**src/rtl/mem_arb_pkg.sv**
```systemverilog
// Shared types and defaults for the mem_arbiter slice.
// Optional build macro: MEM_ARB_FIXED_PRIO_EN (fixed lowest-index priority).
package mem_arb_pkg;

  localparam int DEF_DW   = 8;
  localparam int DEF_AW   = 5;
  localparam int DEF_NREQ = 2;

  // Tracker ids are stored at this fixed width so the entry type can live here.
  localparam int MAX_IDW  = 8;

  function automatic int id_width(input int n);
    return (n > 1) ? $clog2(n) : 1;
  endfunction

  typedef enum logic {
    OP_READ  = 1'b0,
    OP_WRITE = 1'b1
  } op_e;

  typedef struct packed {
    logic               valid;
    logic [MAX_IDW-1:0] id;
  } trk_entry_t;

endpackage

```
**src/rtl/mem_arbiter_if.sv**
```systemverilog
// Requester command/response channels plus the memory-side bus of mem_arbiter.
// slave = the arbiter; master = requesters and the memory model.
interface mem_arbiter_if
  import mem_arb_pkg::*;
#(
  parameter int DW   = DEF_DW,
  parameter int AW   = DEF_AW,
  parameter int NREQ = DEF_NREQ
);

  logic [NREQ-1:0]    req_valid;
  logic [NREQ-1:0]    req_write;
  logic [NREQ*AW-1:0] req_addr;
  logic [NREQ*DW-1:0] req_wdata;
  logic [NREQ-1:0]    req_ready;
  logic [NREQ-1:0]    rsp_valid;
  logic [DW-1:0]      rsp_data;
  logic [DW-1:0]      mem_data_in;
  logic [AW-1:0]      mem_addr;
  logic               mem_write;
  logic               mem_read;
  logic [DW-1:0]      mem_data_out;

  modport slave (
    input  req_valid, req_write, req_addr, req_wdata, mem_data_out,
    output req_ready, rsp_valid, rsp_data,
    output mem_data_in, mem_addr, mem_write, mem_read
  );

  modport master (
    output req_valid, req_write, req_addr, req_wdata, mem_data_out,
    input  req_ready, rsp_valid, rsp_data,
    input  mem_data_in, mem_addr, mem_write, mem_read
  );

endinterface

```
**src/rtl/rr_arbiter.sv**
```systemverilog
// One-hot grant generator: round-robin from prio_ptr, or fixed lowest-index
// priority when MEM_ARB_FIXED_PRIO_EN is defined.
module rr_arbiter
  import mem_arb_pkg::*;
#(
  parameter int NREQ = DEF_NREQ
) (
  input  logic            CLK,
  input  logic            RST,
  input  logic [NREQ-1:0] req,
  input  logic            advance,
  output logic [NREQ-1:0] gnt
);

`ifdef MEM_ARB_FIXED_PRIO_EN

  logic found;

  always_comb begin
    gnt   = '0;
    found = 1'b0;
    for (int i = 0; i < NREQ; i++) begin
      if (!found && req[i]) begin
        found  = 1'b1;
        gnt[i] = 1'b1;
      end
    end
  end

  // No pointer state in this build; these inputs only exist for port parity.
  logic unused_inputs;
  assign unused_inputs = ^{CLK, RST, advance};

`else

  localparam int IDW = id_width(NREQ);

  logic [IDW-1:0] prio_ptr;
  logic [IDW-1:0] win_idx;
  logic [IDW-1:0] next_ptr;
  logic           found;
  int             idx;

  // NOTE: every variable written here gets a default first, so no latch is inferred.
  always_comb begin
    gnt     = '0;
    win_idx = '0;
    found   = 1'b0;
    idx     = 0;
    for (int k = 0; k < NREQ; k++) begin
      idx = int'(prio_ptr) + k;
      if (idx >= NREQ) idx = idx - NREQ;
      if (!found && req[idx]) begin
        found    = 1'b1;
        gnt[idx] = 1'b1;
        win_idx  = IDW'(idx);
      end
    end
  end

  assign next_ptr = (win_idx == IDW'(NREQ - 1)) ? '0 : win_idx + 1'b1;

  // NOTE: sequential state uses non-blocking assignments and a synchronous reset.
  always_ff @(posedge CLK) begin
    if (RST) begin
      prio_ptr <= '0;
    end else if (advance) begin
      prio_ptr <= next_ptr;
    end
  end

`endif

endmodule

```
**src/rtl/mem_arbiter.sv**
```systemverilog
// Shares one single-port synchronous memory among NREQ requesters; registered
// memory commands and in-order read responses. Honours MEM_ARB_FIXED_PRIO_EN.
module mem_arbiter
  import mem_arb_pkg::*;
#(
  parameter int DW   = DEF_DW,
  parameter int AW   = DEF_AW,
  parameter int NREQ = DEF_NREQ
) (
  input  logic          CLK,
  input  logic          RST,
  mem_arbiter_if.slave  bus
);

  localparam int IDW = id_width(NREQ);

  logic [NREQ-1:0] gnt;
  logic            transfer;
  op_e             sel_op;
  logic [AW-1:0]   sel_addr;
  logic [DW-1:0]   sel_wdata;
  logic [IDW-1:0]  sel_id;
  trk_entry_t      stage1;
  trk_entry_t      stage2;

  rr_arbiter #(.NREQ(NREQ)) u_arb (
    .CLK     (CLK),
    .RST     (RST),
    .req     (bus.req_valid),
    .advance (transfer),
    .gnt     (gnt)
  );

  // Grants are held off while RST is high so nothing transfers during reset.
  assign bus.req_ready = RST ? '0 : gnt;
  assign transfer      = |bus.req_ready;

  always_comb begin
    sel_op    = OP_READ;
    sel_addr  = '0;
    sel_wdata = '0;
    sel_id    = '0;
    for (int i = 0; i < NREQ; i++) begin
      if (bus.req_ready[i]) begin
        sel_op    = bus.req_write[i] ? OP_WRITE : OP_READ;
        sel_addr  = bus.req_addr[i*AW +: AW];
        sel_wdata = bus.req_wdata[i*DW +: DW];
        sel_id    = IDW'(i);
      end
    end
  end

  always_ff @(posedge CLK) begin
    if (RST) begin
      bus.mem_write   <= 1'b0;
      bus.mem_read    <= 1'b0;
      bus.mem_addr    <= '0;
      bus.mem_data_in <= '0;
    end else if (transfer) begin
      bus.mem_write   <= (sel_op == OP_WRITE);
      bus.mem_read    <= (sel_op == OP_READ);
      bus.mem_addr    <= sel_addr;
      bus.mem_data_in <= sel_wdata;
    end else begin
      bus.mem_write   <= 1'b0;
      bus.mem_read    <= 1'b0;
    end
  end

  // Stage 1 lines up with the memory command, stage 2 with memory data_out.
  always_ff @(posedge CLK) begin
    if (RST) begin
      stage1 <= '0;
      stage2 <= '0;
    end else begin
      stage1 <= '{valid: transfer && (sel_op == OP_READ), id: MAX_IDW'(sel_id)};
      stage2 <= stage1;
    end
  end

  always_ff @(posedge CLK) begin
    if (RST) begin
      bus.rsp_valid <= '0;
      bus.rsp_data  <= '0;
    end else begin
      bus.rsp_valid <= '0;
      if (stage2.valid) begin
        bus.rsp_data <= bus.mem_data_out;
        for (int i = 0; i < NREQ; i++) begin
          if (stage2.id == MAX_IDW'(i)) bus.rsp_valid[i] <= 1'b1;
        end
      end
    end
  end

endmodule

```
**src/flat_wrapper.sv**
```systemverilog
// flat-port wrapper written by rule: the top's interface ports become plain ports
module mem_arbiter_flat import mem_arb_pkg::*;
#(
  parameter int DW   = DEF_DW,
  parameter int AW   = DEF_AW,
  parameter int NREQ = DEF_NREQ
)
  (CLK, RST, bus_req_valid, bus_req_write, bus_req_addr, bus_req_wdata, bus_mem_data_out, bus_req_ready, bus_rsp_valid, bus_rsp_data, bus_mem_data_in, bus_mem_addr, bus_mem_write, bus_mem_read);
  mem_arbiter_if #(.DW(DW), .AW(AW), .NREQ(NREQ)) bus_i ();
  input  logic CLK;
  input  logic RST;
  input wire logic [$bits(bus_i.req_valid)-1:0] bus_req_valid;
  input wire logic [$bits(bus_i.req_write)-1:0] bus_req_write;
  input wire logic [$bits(bus_i.req_addr)-1:0] bus_req_addr;
  input wire logic [$bits(bus_i.req_wdata)-1:0] bus_req_wdata;
  input wire logic [$bits(bus_i.mem_data_out)-1:0] bus_mem_data_out;
  output wire logic [$bits(bus_i.req_ready)-1:0] bus_req_ready;
  output wire logic [$bits(bus_i.rsp_valid)-1:0] bus_rsp_valid;
  output wire logic [$bits(bus_i.rsp_data)-1:0] bus_rsp_data;
  output wire logic [$bits(bus_i.mem_data_in)-1:0] bus_mem_data_in;
  output wire logic [$bits(bus_i.mem_addr)-1:0] bus_mem_addr;
  output wire logic [$bits(bus_i.mem_write)-1:0] bus_mem_write;
  output wire logic [$bits(bus_i.mem_read)-1:0] bus_mem_read;
  assign bus_i.req_valid = bus_req_valid;
  assign bus_i.req_write = bus_req_write;
  assign bus_i.req_addr = bus_req_addr;
  assign bus_i.req_wdata = bus_req_wdata;
  assign bus_i.mem_data_out = bus_mem_data_out;
  assign bus_req_ready = bus_i.req_ready;
  assign bus_rsp_valid = bus_i.rsp_valid;
  assign bus_rsp_data = bus_i.rsp_data;
  assign bus_mem_data_in = bus_i.mem_data_in;
  assign bus_mem_addr = bus_i.mem_addr;
  assign bus_mem_write = bus_i.mem_write;
  assign bus_mem_read = bus_i.mem_read;
  mem_arbiter #(.DW(DW), .AW(AW), .NREQ(NREQ)) u_core (.CLK(CLK), .RST(RST), .bus(bus_i));
endmodule
```
**config.mk**
```make
export PLATFORM = ihp-sg13g2
export DESIGN_NAME = mem_arbiter_flat
export DESIGN_NICKNAME = d
export VERILOG_FILES = /design/src/rtl/mem_arb_pkg.sv /design/src/rtl/mem_arbiter_if.sv /design/src/rtl/rr_arbiter.sv /design/src/rtl/mem_arbiter.sv /design/src/flat_wrapper.sv
export SDC_FILE = /design/constraint.sdc
export NUM_CORES = 1
export LEC_CHECK = 0
export ABC_AREA = 1
export BUFFER_PORTS_ARGS = -buffer_cell sg13g2_buf_2
export CELL_PAD_IN_SITES_DETAIL_PLACEMENT = 1
export CELL_PAD_IN_SITES_GLOBAL_PLACEMENT = 2
export CORE_MARGIN = 24
export CORE_UTILIZATION = 32
export CTS_CLUSTER_DIAMETER = 100
export DETAILED_ROUTE_END_ITERATION = 8
export MAX_ROUTING_LAYER = Metal4
export PLACE_DENSITY = 0.91
export SYNTH_ARGS = -nofsm -noshare
export SYNTH_HDL_FRONTEND = slang
export SYNTH_HIERARCHICAL = 1
export SYNTH_SLANG_ARGS = --single-unit
```
**constraint.sdc**
```tcl
create_clock -name CLK -period 2.4 [get_ports CLK]
set_input_delay 0.36 -clock CLK [delete_from_list [all_inputs] [get_ports CLK]]
set_output_delay 0.36 -clock CLK [all_outputs]
set_load 0.01 [all_outputs]
```
# Word level (Yosys, flattened, before mapping)
# Index checks and enable logic that the tools add are counted.
[word_totals] ff_bits=44 inputBits=40 out_inout_bits=27 elab_cells=66
[classes] add_sub_neg=4 n_lt_le_gt_ge=6 n_eq_ne=1 mux=30 n_bitwise=4 reduce_logical=9
[op_table] op="$ge 32x1->1 const B" count=2
[op_table] op="$lt 32x3->1 const B" count=2
[op_table] op="$mux 32" count=2
[op_table] op="$mux 1" count=19
[op_table] op="$mux 8" count=2
[op_table] op="$mux 5" count=2
[op_table] op="$eq 8x1->1 const B" count=1
[op_table] op="$logic_not 8->1" count=1
[op_table] op="$mux 2" count=3
[op_table] op="$reduce_or 2->1" count=3
[op_table] op="$logic_and 1x1->1" count=4
[op_table] op="$not 1->1" count=3
[op_table] op="$sub 1x2->3 const B" count=1
[op_table] op="$sub 2x2->3 const B" count=1
[op_table] op="$add 1x1->2 const B" count=1
[op_table] op="$demux 1 s1" count=2
[op_table] op="$ge 1x2->1 const B" count=1
[op_table] op="$ge 2x2->1 const B" count=1
[op_table] op="$or 2x2->2" count=1
[op_table] op="$add 1x1->1 const B" count=1
[op_table] op="$logic_not 1->1" count=1

# Logic depth before layout (Yosys ltp)
# Gate-level depths: netlist (run 1).
[depth] ltp_word=14 mapped_depth=10 mapped_depth_nobuf=8

# Modules after synthesis
# The synthesis (run 1) kept the hierarchy.
[modules_own_cells] module="mem_arbiter" n_inst=1 cells_per_inst=204 area_per_inst_um2=2819.6 seq_area_each_um2=1420.7
[modules_own_cells] module="rr_arbiter" n_inst=1 cells_per_inst=10 area_per_inst_um2=137.9 seq_area_each_um2=49.0

# Worst setup path after synthesis (run 1)
# Ideal clock, no wire load.
[synth_path] kind="input-to-output" start="input port bus_req_valid[0]" end="output port bus_req_ready[1]" arrival_time_ns=0.874 required_ns=2.040 path_slack_ns=1.166 path_stages=8 n_path_buf=3 cell_sequence="inv_4 nand2_2 nand2_2 buf_8 nand2_2 buf_2 inv_1 buf_1"
[synth_via] elab_chain_cells=8 word_cells_on_any_way=13 classes_between="10 x mux; 1 x bitwise; 2 x reduce/logical"
[synth_rtl] item="start, declared" line="flat_wrapper.sv:12" source="input wire logic [$bits(bus_i.req_valid)-1:0] bus_req_valid;"
[synth_rtl] item="$mux 1 (implied by the code) (3 in a row)" line="rr_arbiter.sv:53" source="if (!found && req[idx]) begin"
[synth_rtl] item="$mux 1" line="rr_arbiter.sv:53"
[synth_rtl] item="$logic_not 1->1" line="rr_arbiter.sv:53"
[synth_rtl] item="$logic_and 1x1->1" line="rr_arbiter.sv:53"
[synth_rtl] item="$mux 2 (*)" line="rr_arbiter.sv:53"
[synth_rtl] item="net u_core.gnt[1]" line="mem_arbiter.sv:17" source="logic [NREQ-1:0] gnt;"
[synth_rtl] item="$mux 2 (*)" line="mem_arbiter.sv:35" source="assign bus.req_ready = RST ? '0 : gnt;"
[synth_rtl] item="end, declared" line="flat_wrapper.sv:17" source="output wire logic [$bits(bus_i.req_ready)-1:0] bus_req_ready;"
# Mark *: on every way through the listed nets, which the timed path passes. The rest lies on a longest branch. The select of a mux whose other input is x is not followed.

# Final worst setup path (run 1)
[layout_path] start="input port RST" end="output port bus_req_ready[0]"
[layout_via] elab_chain_cells=1
[layout_rtl] item="start, declared" line="flat_wrapper.sv:11" source="input logic RST;"
[layout_rtl] item="$mux 2" line="mem_arbiter.sv:35"
# Every way passes these cells.

==> results of run 1 <==
## worst reg2reg max path: stages, from the launching register on
cell,delay (ns)
dfrbpq_1,0.20
a21oi_1,0.10
nand2_2,0.09
buf_1,0.16
buf_1,0.15
buf_1,0.16
nor3_1,0.12
nor2_1,0.07
nor2_1,0.05
## per-layer routing
metal | routed length, µm | up-vias | share of wire
Metal4 | 17 | 0 | 0.0024
Metal1 | - | 872 | -
Metal5 | 0 | - | 0
Metal2 | 3570 | 652 | 0.51
Metal3 | 3480 | 5 | 0.49
## worst max-delay path by stage
stage	startpoint	endpoint	slack (ns)	depth (start not counted)
after floorplan	bus_req_valid[0]	bus_req_ready[1]	1.17	8
after global placement	RST	u_core/bus.mem_data_in[2]$_SDFFE_PP0P_	0.85	10
after detailed placement	RST	u_core/bus.mem_data_in[2]$_SDFFE_PP0P_	0.80	10
after CTS	RST	bus_req_ready[0]	0.86	8
after global routing	RST	bus_req_ready[0]	0.77	8
final	RST	bus_req_ready[0]	0.87	8
## state kept, by name, indices dropped and copies added, names as in the netlist
signal	cells
u_core/bus.mem_addr	5
u_core/bus.mem_data_in	8
u_core/bus.mem_read	1
u_core/bus.mem_write	1
u_core/bus.rsp_data	8
u_core/bus.rsp_valid	2
u_core/stage1	2
u_core/stage2	2
u_core/u_arb/prio_ptr	1
## power by group through the flow
stage	Combinational, W	Clock [W]	Sequential, W
after floorplan	0.0000906	0	0.000748
after global placement	0.000161	0	0.000744
after detailed placement	0.000164	0	0.000745
after CTS	0.000165	0.000271	0.000738
after global routing	0.000186	0.000296	0.000740
final	0.000161	0.000258	0.000737
## cell families after synthesis
group	after synthesis	share of synthesized area
other	2	0.00491
buffers and inverters	57	0.140
AO/OA/AOI/OAI	19	0.0601
AND/OR/NAND/NOR	106	0.298
flip-flops	30	0.497
## per-stage QoR
step           cell area, µm²  std cells  utilization  power (W)
3_3_place_gp             3730        313        0.428   0.000904
4_1_cts                  3870        324        0.445    0.00117
5_1_grt                  3870        324        0.445    0.00122
6_report                 3870        324        0.445    0.00116
3_5_place_dp             3730        313        0.428   0.000909
2_1_floorplan            3160        242            -   0.000839
## placed cells by master (no fill, tap or decap)
cell      Yosys  final
a21oi_1       9      9
a21oi_2       1      1
and3_1        1      1
buf_1         3     19
buf_2         6     66
buf_4         3      9
dfrbpq_1     30     30
inv_1        40     42
inv_2         1      1
inv_4         2      2
nand2_1      26     26
nand2_2       6      6
nand3_1      26     26
nor2_1       26     26
nor2b_1       3      3
nor3_1       17     17
o21ai_1       9      9
or2_1         1      1
tiehi         2     30
## final cells by class
| class | count | area share |
|---|---|---|
| Clock buffer | 9 | 0.0337 |
| Multi-Input combinational cell | 125 | 0.274 |
| Tie cell | 30 | 0.0562 |
| Timing Repair Buffer | 85 | 0.190 |
| Sequential cell | 30 | 0.380 |
| Clock inverter | 2 | 0.00281 |
| Inverter | 43 | 0.0637 |
==> out/qor.txt, run 1 <==
post-CTS setup repair buffer count - 0
gpl congestion - 0.637
peak fanout along the critical path - 8
Tightest Hold Check Type - reg -> reg
clock buffer depth - 2
initial antenna violation count - 0
Critical Path RT - 2.04 ns
hold depth - 1
Placement Rows - 24
Iteration-0 DRC Markers - 60
largest net degree at the start of global routing - 9
Initial Util - 0.340
cts repair resizes - 0
Switching Share - 0.192
Slew Viols, Final - 0
Clk pwr share - 0.223
largest area contributor in the netlist - dfrbpq_1
worst reg2reg setup slack - 1.18 ns
CTS tree - done
CP Buf/Inv Count - 7
grt peak-use layer - Metal2
Worst Hold Path EP - u_core/stage2[8]$_SDFF_PP0_
first-pass GRT wire length - 11200 µm
r2r worst-path depth - 8
Syn Inst Count - 214
Min Hold Slack - 0.266 ns
Cell Pwr Density - 298 nW/µm²
Final nets - 364
router iterations before antenna repair - 4
FF+latch area - 1470 µm²
delay-heaviest family, CP - buffers and inverters
clock sinks - 30
slowest CP cell - buf_1
Slew @ Worst Pin - 0.191 ns
worst skew pair latency - 0.22 ns
synthesized area per cell - 13.8 µm²
synthesis-to-finish area growth - 30.9%
top post-synthesis cells by area - dfrbpq_1 (50%), nand3_1 (8.0%), inv_1 (7.4%), nand2_1 (6.4%), nor2_1 (6.4%)
crit path time final - 1.53 ns
Final Hold Viols - 0
CP Cell Sequence - buf_2 -> inv_4 -> buf_1 -> nand2_2 -> buf_1 -> buf_1 -> inv_1 -> buf_2
Critical Path Most Common Cell - buf_1
Psw - 0.000222 W
Synth top area share - 0.497
RR Startpoint - u_core/u_arb/prio_ptr$_SDFFE_PP0P_
Yosys reg bits - 30
Via Count - 1529
Total GRT Usage - 0.0675
total negative setup slack - 0 ns
Int Power - 0.000933 W
Arr. time, crit path - 1.17 ns
vias in the first global route - 1769
fillcell total - 671
pre-CTS setup slack - 0.798 ns
peak supply drop - 0.00231 V
status - completed
I/O Pins - 67
die area - 20800 µm²
IO buf count - 66
max-fanout violation count - 0
Hold Startpoint - u_core/stage1[8]$_SDFF_PP0_
clk slew on worst S/H paths - 0.04 ns
f_max - 655 MHz
RSZ-0062 raised after global routing - no
Top FF cell, synth - dfrbpq_1
Metal2 Track Usage GR - 0.108
crit path launch type - primary input
Leakage - 286 nW
DR WL/cell - 21.8 µm
CTS buffer count - 9
die span in y - 144 µm
global routing usage on Metal3 - 0.0884
fin crit share - 0.636
Mapped Area - 2960 µm²
share of the yosys chip area belonging to registers - 0.497
Post-synth top cells - inv_1 (40), dfrbpq_1 (30), nand2_1 (26), nand3_1 (26), nor2_1 (26)
share of layout cells above drive strength 1 - 0.262
Die X - 144 µm
drt drc - 0
grt Metal4 use - 0
crit path kind - in -> out
Slew headroom - 0.924
area of the multi-input gates - 1060 µm²
final WL - 7080 µm
num tapcells - 0
number of max-cap violations - 0
Combinational Power Share - 0.139
Setup Skew - 0.00291 ns
Core ar. - 8710 µm²
Final setup viols - 0
Root Buffer - buf_4
synth warn - 5
CTS Hold Bufs - 0
Via density - 4.72
Remaining Overflow, GRT - 0
H-Tree Depth - 3
detailed placer's ending HPWL - 6020 µm
Flop pwr share - 0.638
Cell variety after synth - 20
cell with the most instances after synthesis - inv_1
Worst setup EP type - output port
Inserted Diodes - 0
Final WS setup - 0.874 ns
Max stage delay on crit path - 0.16 ns
RR Endpoint - u_core/bus.mem_data_in[4]$_SDFFE_PP0P_
Detail Route Antenna Nets - 0
(Power assumes the default switching activity.)
==> run 2: changes to the inputs <==
Settings changed: CORE_UTILIZATION 32 to 30, PLACE_DENSITY 0.91 to 0.87.
Clock period 2.4 ns to 1.45 ns, I/O delays scaled along.
==> run 2 against run 1 <==
  * Die area grew 4.4%
  * Count of clock-buffer cells in the layout is the same
  * Clock power grew 70%
  * Via count grew 1.9%
  * Final cell count grew 0.62%
  * Global-route usage shrank 0.31 points
==> out/qor.txt, run 2 (same netlist as run 1, synthesis figures left out) <==
status - completed
Arr. time, crit path - 1.00 ns (-0.17 ns)
Post-Place Cells - 315 (+0.64%)
delay-heaviest family, CP - simple AND/OR/NAND/NOR gates
Tot Pwr - 0.00192 W (+66%)
Setup Skew - 0.00561 ns (+0.00270 ns)
Leakage - 326 nW (+14%)
gpl congestion - 0.660 (+3.7%)
f_max - 824 MHz
CTS buffer count - 9 (unchanged)
fillcell total - 720 (+7.3%)
Core ar. - 9340 µm² (+7.3%)
num tapcells - 0 (unchanged)
crit path time final - 1.21 ns
clock buffer depth - 2 (unchanged)
number of max-cap violations - 0 (unchanged)
DP Area - 3750 µm² (+0.44%)
Detail Route Antenna Nets - 0 (unchanged)
CTS tree - done
Worst setup EP type - output port
Final WS setup - 0.236 ns (-0.638 ns)
die area - 21700 µm² (+4.4%)
Tightest Hold Check Type - in -> reg
IO buf count - 66 (unchanged)
peak supply drop - 0.00259 V (+12%)
fin crit share - 0.837
initial antenna violation count - 0 (unchanged)
pre-CTS setup slack - 0.239 ns (-0.559 ns)
CP Buf/Inv Count - 3 (-4)
most frequent cells in the layout - buf_2 (67), inv_1 (42), dfrbpq_1 (30), tiehi (30)
peak fanout along the critical path - 7 (-1)
Final setup viols - 0 (unchanged)
biggest regs - u_core/bus.mem_data_in: 8 flops, u_core/bus.rsp_data: 8 flops, u_core/bus.mem_addr: 5 flops
fin area - 3890 µm² (+0.42%)
Slew Viols, Final - 0 (unchanged)
slowest CP cell - dfrbpq_1
final WL - 7090 µm (+0.20%)
router iterations before antenna repair - 4 (unchanged)
post-CTS setup repair buffer count - 0 (unchanged)
Die X - 147 µm (+2.2%)
clk slew on worst S/H paths - 0.04 ns (about the same)
drt drc - 0 (unchanged)
Final nets - 366 (+0.55%)
Inserted Diodes - 0 (unchanged)
non-filler instance count after layout - 326 (+0.62%)
clock sinks - 30 (unchanged)
Max stage delay on crit path - 0.21 ns (+0.05 ns)
Via density - 4.78 (+1.3%)
total negative setup slack - 0 ns (unchanged)
largest net degree at the start of global routing - 9 (unchanged)
share of layout cells above drive strength 1 - 0.264 (+0.00146)
crit path kind - reg -> out
cts repair resizes - 0 (unchanged)
crit path launch type - register
max-fanout violation count - 0 (unchanged)
Slew @ Worst Pin - 0.178 ns (-0.0128 ns)
DR WL/cell - 21.7 µm (-0.42%)
Iteration-0 DRC Markers - 71 (+18%)
Final Hold Viols - 0 (unchanged)
worst reg2reg setup slack - 0.36 ns (-0.82 ns)
Critical Path Most Common Cell - nand2_2
Placement Rows - 25 (+4.2%)
Remaining Overflow, GRT - 0 (unchanged)
Cell Pwr Density - 495 nW/µm² (+66%)
Root Buffer - buf_4
Slew headroom - 0.929 (+0.00512)
detailed placer's ending HPWL - 5920 µm (-1.6%)
vias in the first global route - 1760 (-0.51%)
FF+latch area - 1470 µm² (unchanged)
I/O Pins - 67 (unchanged)
first-pass GRT wire length - 10900 µm (-2.8%)
Initial Util - 0.317 (-0.0231)
Via Count - 1558 (+1.9%)
synthesis-to-finish area growth - 31.5%
most common cell after layout, fill and taps aside - buf_2
area of the multi-input gates - 1060 µm² (unchanged)
CP Cell Sequence - nand2_2 -> nand2_2 -> nand2_2 -> buf_1 -> inv_1 -> buf_2
H-Tree Depth - 3 (unchanged)
Critical Path RT - 1.23 ns (-0.81 ns)
die span in y - 147 µm (+2.2%)
Total GRT Usage - 0.0644 (-0.00311)
CTS Hold Bufs - 0 (unchanged)
RSZ-0062 raised after global routing - no
worst skew pair latency - 0.22 ns (about the same)
[run 2: layout make-up]
cell class,count,area share
Sequential cell,30,0.378
Multi-Input combinational cell,125,0.273
Timing Repair Buffer,87,0.194
Inverter,43,0.0635
Tie cell,30,0.0560
Clock buffer,9,0.0336
Clock inverter,2,0.00280
[run 2: metal layers]
| metal | share of wire | vias to the layer above | GRT usage | wire [µm] |
|---|---|---|---|---|
| Metal1 | - | 873 | - | - |
| Metal3 | 0.50 | 12 | 0.0831 | 3550 |
| Metal2 | 0.49 | 673 | 0.104 | 3490 |
| Metal4 | 0.0068 | 0 | 0 | 48 |
| Metal5 | 0 | - | - | 0 |
[run 2: where the power goes]
part / total, W / internal (W) / switching (W)
Sequential: 0.00122 / 0.00120 / 0.0000198
Combinational: 0.000266 / 0.000115 / 0.000151
Clock: 0.000438 / 0.000231 / 0.000207
Total: 0.00192 / 0.00155 / 0.000378
[run 2: worst paths after layout]
| kind | from | to | cells after the start |
|---|---|---|---|
| max | u_core/u_arb/prio_ptr$_SDFFE_PP0P_ | bus_req_ready[1] | 6 |
| min | bus_mem_data_out[7] | u_core/bus.rsp_data[7]$_SDFFE_PP0P_ | 3 |
| max reg2reg | u_core/u_arb/prio_ptr$_SDFFE_PP0P_ | u_core/bus.mem_data_in[4]$_SDFFE_PP0P_ | 7 |
| min reg2reg | u_core/stage2[0]$_SDFF_PP0_ | u_core/bus.rsp_valid[0]$_SDFF_PP0_ | 1 |
[run 2: per-stage QoR]
stage,utilization,hold slack [ns]
2_1_floorplan,-,0.232
3_3_place_gp,0.401,0.249
3_5_place_dp,0.401,0.251
4_1_cts,0.416,0.158
5_1_grt,0.416,0.145
6_report,0.416,0.166
[run 2: tightest hold or removal path: cells and delay by family]
family	cells	cell delay, ns
buffers and inverters	2	0.09
AO/OA/AOI/OAI	1	0.05
==> run 3: changes to the inputs <==
Settings changed: CORE_UTILIZATION 30 to 27, PLACE_DENSITY 0.87 to 0.82.
Clock period 1.45 ns to 1 ns, I/O delays scaled along.
==> run 3 against run 2 <==
  * Critical endpoint unchanged
  * Utilization is 1.0 points lower
  * Hold slack worse by 0.070 ns
  * Routed wire length is 6.0% higher
  * Largest power group unchanged
  * Via count is 2.2% higher
  * Combinational power is 91% higher
  * Die area is 7.4% higher
  * Final cell count is 4.3% higher
  * Register-to-register slack worse by 0.31 ns
==> out/qor.txt, run 3 (same netlist as run 1, synthesis figures left out) <==
H-Tree Depth - 3 (unchanged)
CTS Hold Bufs - 0 (unchanged)
die span in y - 153 µm (+3.6%)
peak fanout along the critical path - 3 (-4)
Remaining Overflow, GRT - 0 (unchanged)
Metal3 wire length - 3740 µm (+5.3%)
routed length on Metal2 - 3740 µm (+7.1%)
Max stage delay on crit path - 0.21 ns (about the same)
Tightest Hold Check Type - in -> reg
initial antenna violation count - 0 (unchanged)
peak supply drop - 0.00389 V (+50%)
Detail Route Antenna Nets - 0 (unchanged)
share of layout cells above drive strength 1 - 0.324 (+0.0597)
Cell Pwr Density - 671 nW/µm² (+36%)
worst skew pair latency - 0.22 ns (about the same)
Initial Util - 0.277 (-0.0396)
largest net degree at the start of global routing - 9 (unchanged)
Leakage - 388 nW (+19%)
DR WL/cell - 22.1 µm (+1.7%)
Setup Skew - 0.00474 ns (-0.000875 ns)
Root Buffer - buf_4
clock sinks - 30 (unchanged)
pre-CTS setup slack - 0.0127 ns (-0.226 ns)
Iteration-0 DRC Markers - 57 (-20%)
Slew Viols, Final - 0 (unchanged)
Hold Startpoint - RST
biggest regs - u_core/bus.mem_data_in: 8 flops, u_core/bus.rsp_data: 8 flops, u_core/bus.mem_addr: 5 flops
CTS tree - done
clk slew on worst S/H paths - 0.04 ns (about the same)
DP Area - 3860 µm² (+2.9%)
most frequent cells in the layout - buf_2 (69), inv_1 (40), tiehi (30), dfrbpq_1 (29)
Inserted Diodes - 0 (unchanged)
slowest CP cell - dfrbpq_2
number of max-cap violations - 0 (unchanged)
die area - 23300 µm² (+7.4%)
status - completed
hold depth - 2 (-1)
Die X - 153 µm (+3.6%)
drt drc - 0 (unchanged)
Placement Rows - 27 (+8.0%)
Final Hold Viols - 0 (unchanged)
num tapcells - 0 (unchanged)
WL Metal4 - 39 µm (-19%)
Arr. time, crit path - 0.82 ns (-0.18 ns)
vias in the first global route - 1802 (+2.4%)
fin crit share - 0.973
I/O Pins - 67 (unchanged)
most common cell after layout, fill and taps aside - buf_2
crit path time final - 0.973 ns
final WL - 7520 µm (+6.0%)
Via Count - 1593 (+2.2%)
Final WS setup - 0.0272 ns (-0.209 ns)
fin area - 4340 µm² (+12%)
Crit. Startpoint - u_core/u_arb/prio_ptr$_SDFFE_PP0P_
Critical Path Most Common Cell - nand2_2
IO buf count - 66 (unchanged)
synthesis-to-finish area growth - 46.6%
CP Buf/Inv Count - 4 (+1)
Critical Path RT - 0.85 ns (-0.38 ns)
delay-heaviest family, CP - buffers and inverters
top routing layer used - Metal4
Min Hold Slack - 0.0967 ns (-0.0696 ns)
CP Cell Sequence - nand2_2 -> nand2_2 -> nand2_2 -> buf_8 -> buf_16 -> inv_8 -> buf_8
CTS buffer count - 9 (unchanged)
Final nets - 380 (+3.8%)
detailed placer's ending HPWL - 5960 µm (+0.59%)
crit path launch type - register
Slew @ Worst Pin - 0.183 ns (+0.00528 ns)
worst reg2reg setup slack - 0.05 ns (-0.31 ns)
Total GRT Usage - 0.0630 (-0.00138)
router iterations before antenna repair - 4 (unchanged)
Slew headroom - 0.927 (-0.00211)
Via density - 4.69 (-2.0%)
Worst Hold Path EP - u_core/stage2[8]$_SDFF_PP0_
clock buffer depth - 2 (unchanged)
first-pass GRT wire length - 11500 µm (+5.7%)
gpl congestion - 0.659 (-0.20%)
Core ar. - 10700 µm² (+14%)
RSZ-0062 raised after global routing - yes
r2r worst-path depth - 7 (unchanged)
RR Startpoint - u_core/u_arb/prio_ptr$_SDFFE_PP0P_
f_max - 1030 MHz
crit path kind - reg -> out
Final setup viols - 0 (unchanged)
RR Endpoint - u_core/u_arb/prio_ptr$_SDFFE_PP0P_
max-fanout violation count - 0 (unchanged)
Worst setup EP type - output port
==> run 3: layout make-up <==
type / count / area [µm²]
Timing Repair Buffer: 101 / 1170
Clock buffer: 9 / 131
Tie cell: 30 / 218
Sequential cell: 30 / 1470
Clock inverter: 2 / 10.9
Inverter: 43 / 272
Fill cell: 812 / 6340
Multi-Input combinational cell: 125 / 1070
==> run 3: routing by layer <==
layer	track usage	vias to the layer above
Metal5	-	-
Metal4	0	0
Metal3	0.0805	4
Metal2	0.103	683
Metal1	-	906
==> run 3: what timing repair did <==
| action | in CTS | in global routing |
|---|---|---|
| gates resized for setup | 10 | 26 |
| pin swaps | 4 | 3 |
| setup buffers | 7 | 3 |
| setup endpoints to repair | 2 | 16 |
==> run 3: worst max path at each step <==
stage | end | slack (ns) | cells after the start
3_5_place_dp | u_core/bus.mem_addr[2]$_SDFFE_PP0P_ | 0.01 | 8
2_1_floorplan | u_core/u_arb/prio_ptr$_SDFFE_PP0P_ | 0.11 | 8
4_1_cts | bus_req_ready[0] | -0.005 | 6
3_3_place_gp | u_core/bus.mem_data_in[0]$_SDFFE_PP0P_ | 0.03 | 8
5_1_grt | bus_req_ready[1] | -0.04 | 7
6_report | bus_req_ready[1] | 0.03 | 7
==> run 3: power by group <==
part	total, W	switching [W]	internal [W]
sequential	0.00177	0.0000306	0.00174
combinational	0.000509	0.000243	0.000266
clock	0.000631	0.000296	0.000334
==> run 3: metrics by stage <==
step | util | cells | TNS [ns] | power [W]
after floorplan | - | 242 | 0 | 0.00201
after global placement | 0.361 | 320 | 0 | 0.00220
after detailed placement | 0.361 | 320 | 0 | 0.00221
after CTS | 0.386 | 338 | -0.00484 | 0.00287
after global routing | 0.406 | 340 | -0.179 | 0.00306
final | 0.406 | 340 | 0 | 0.00291
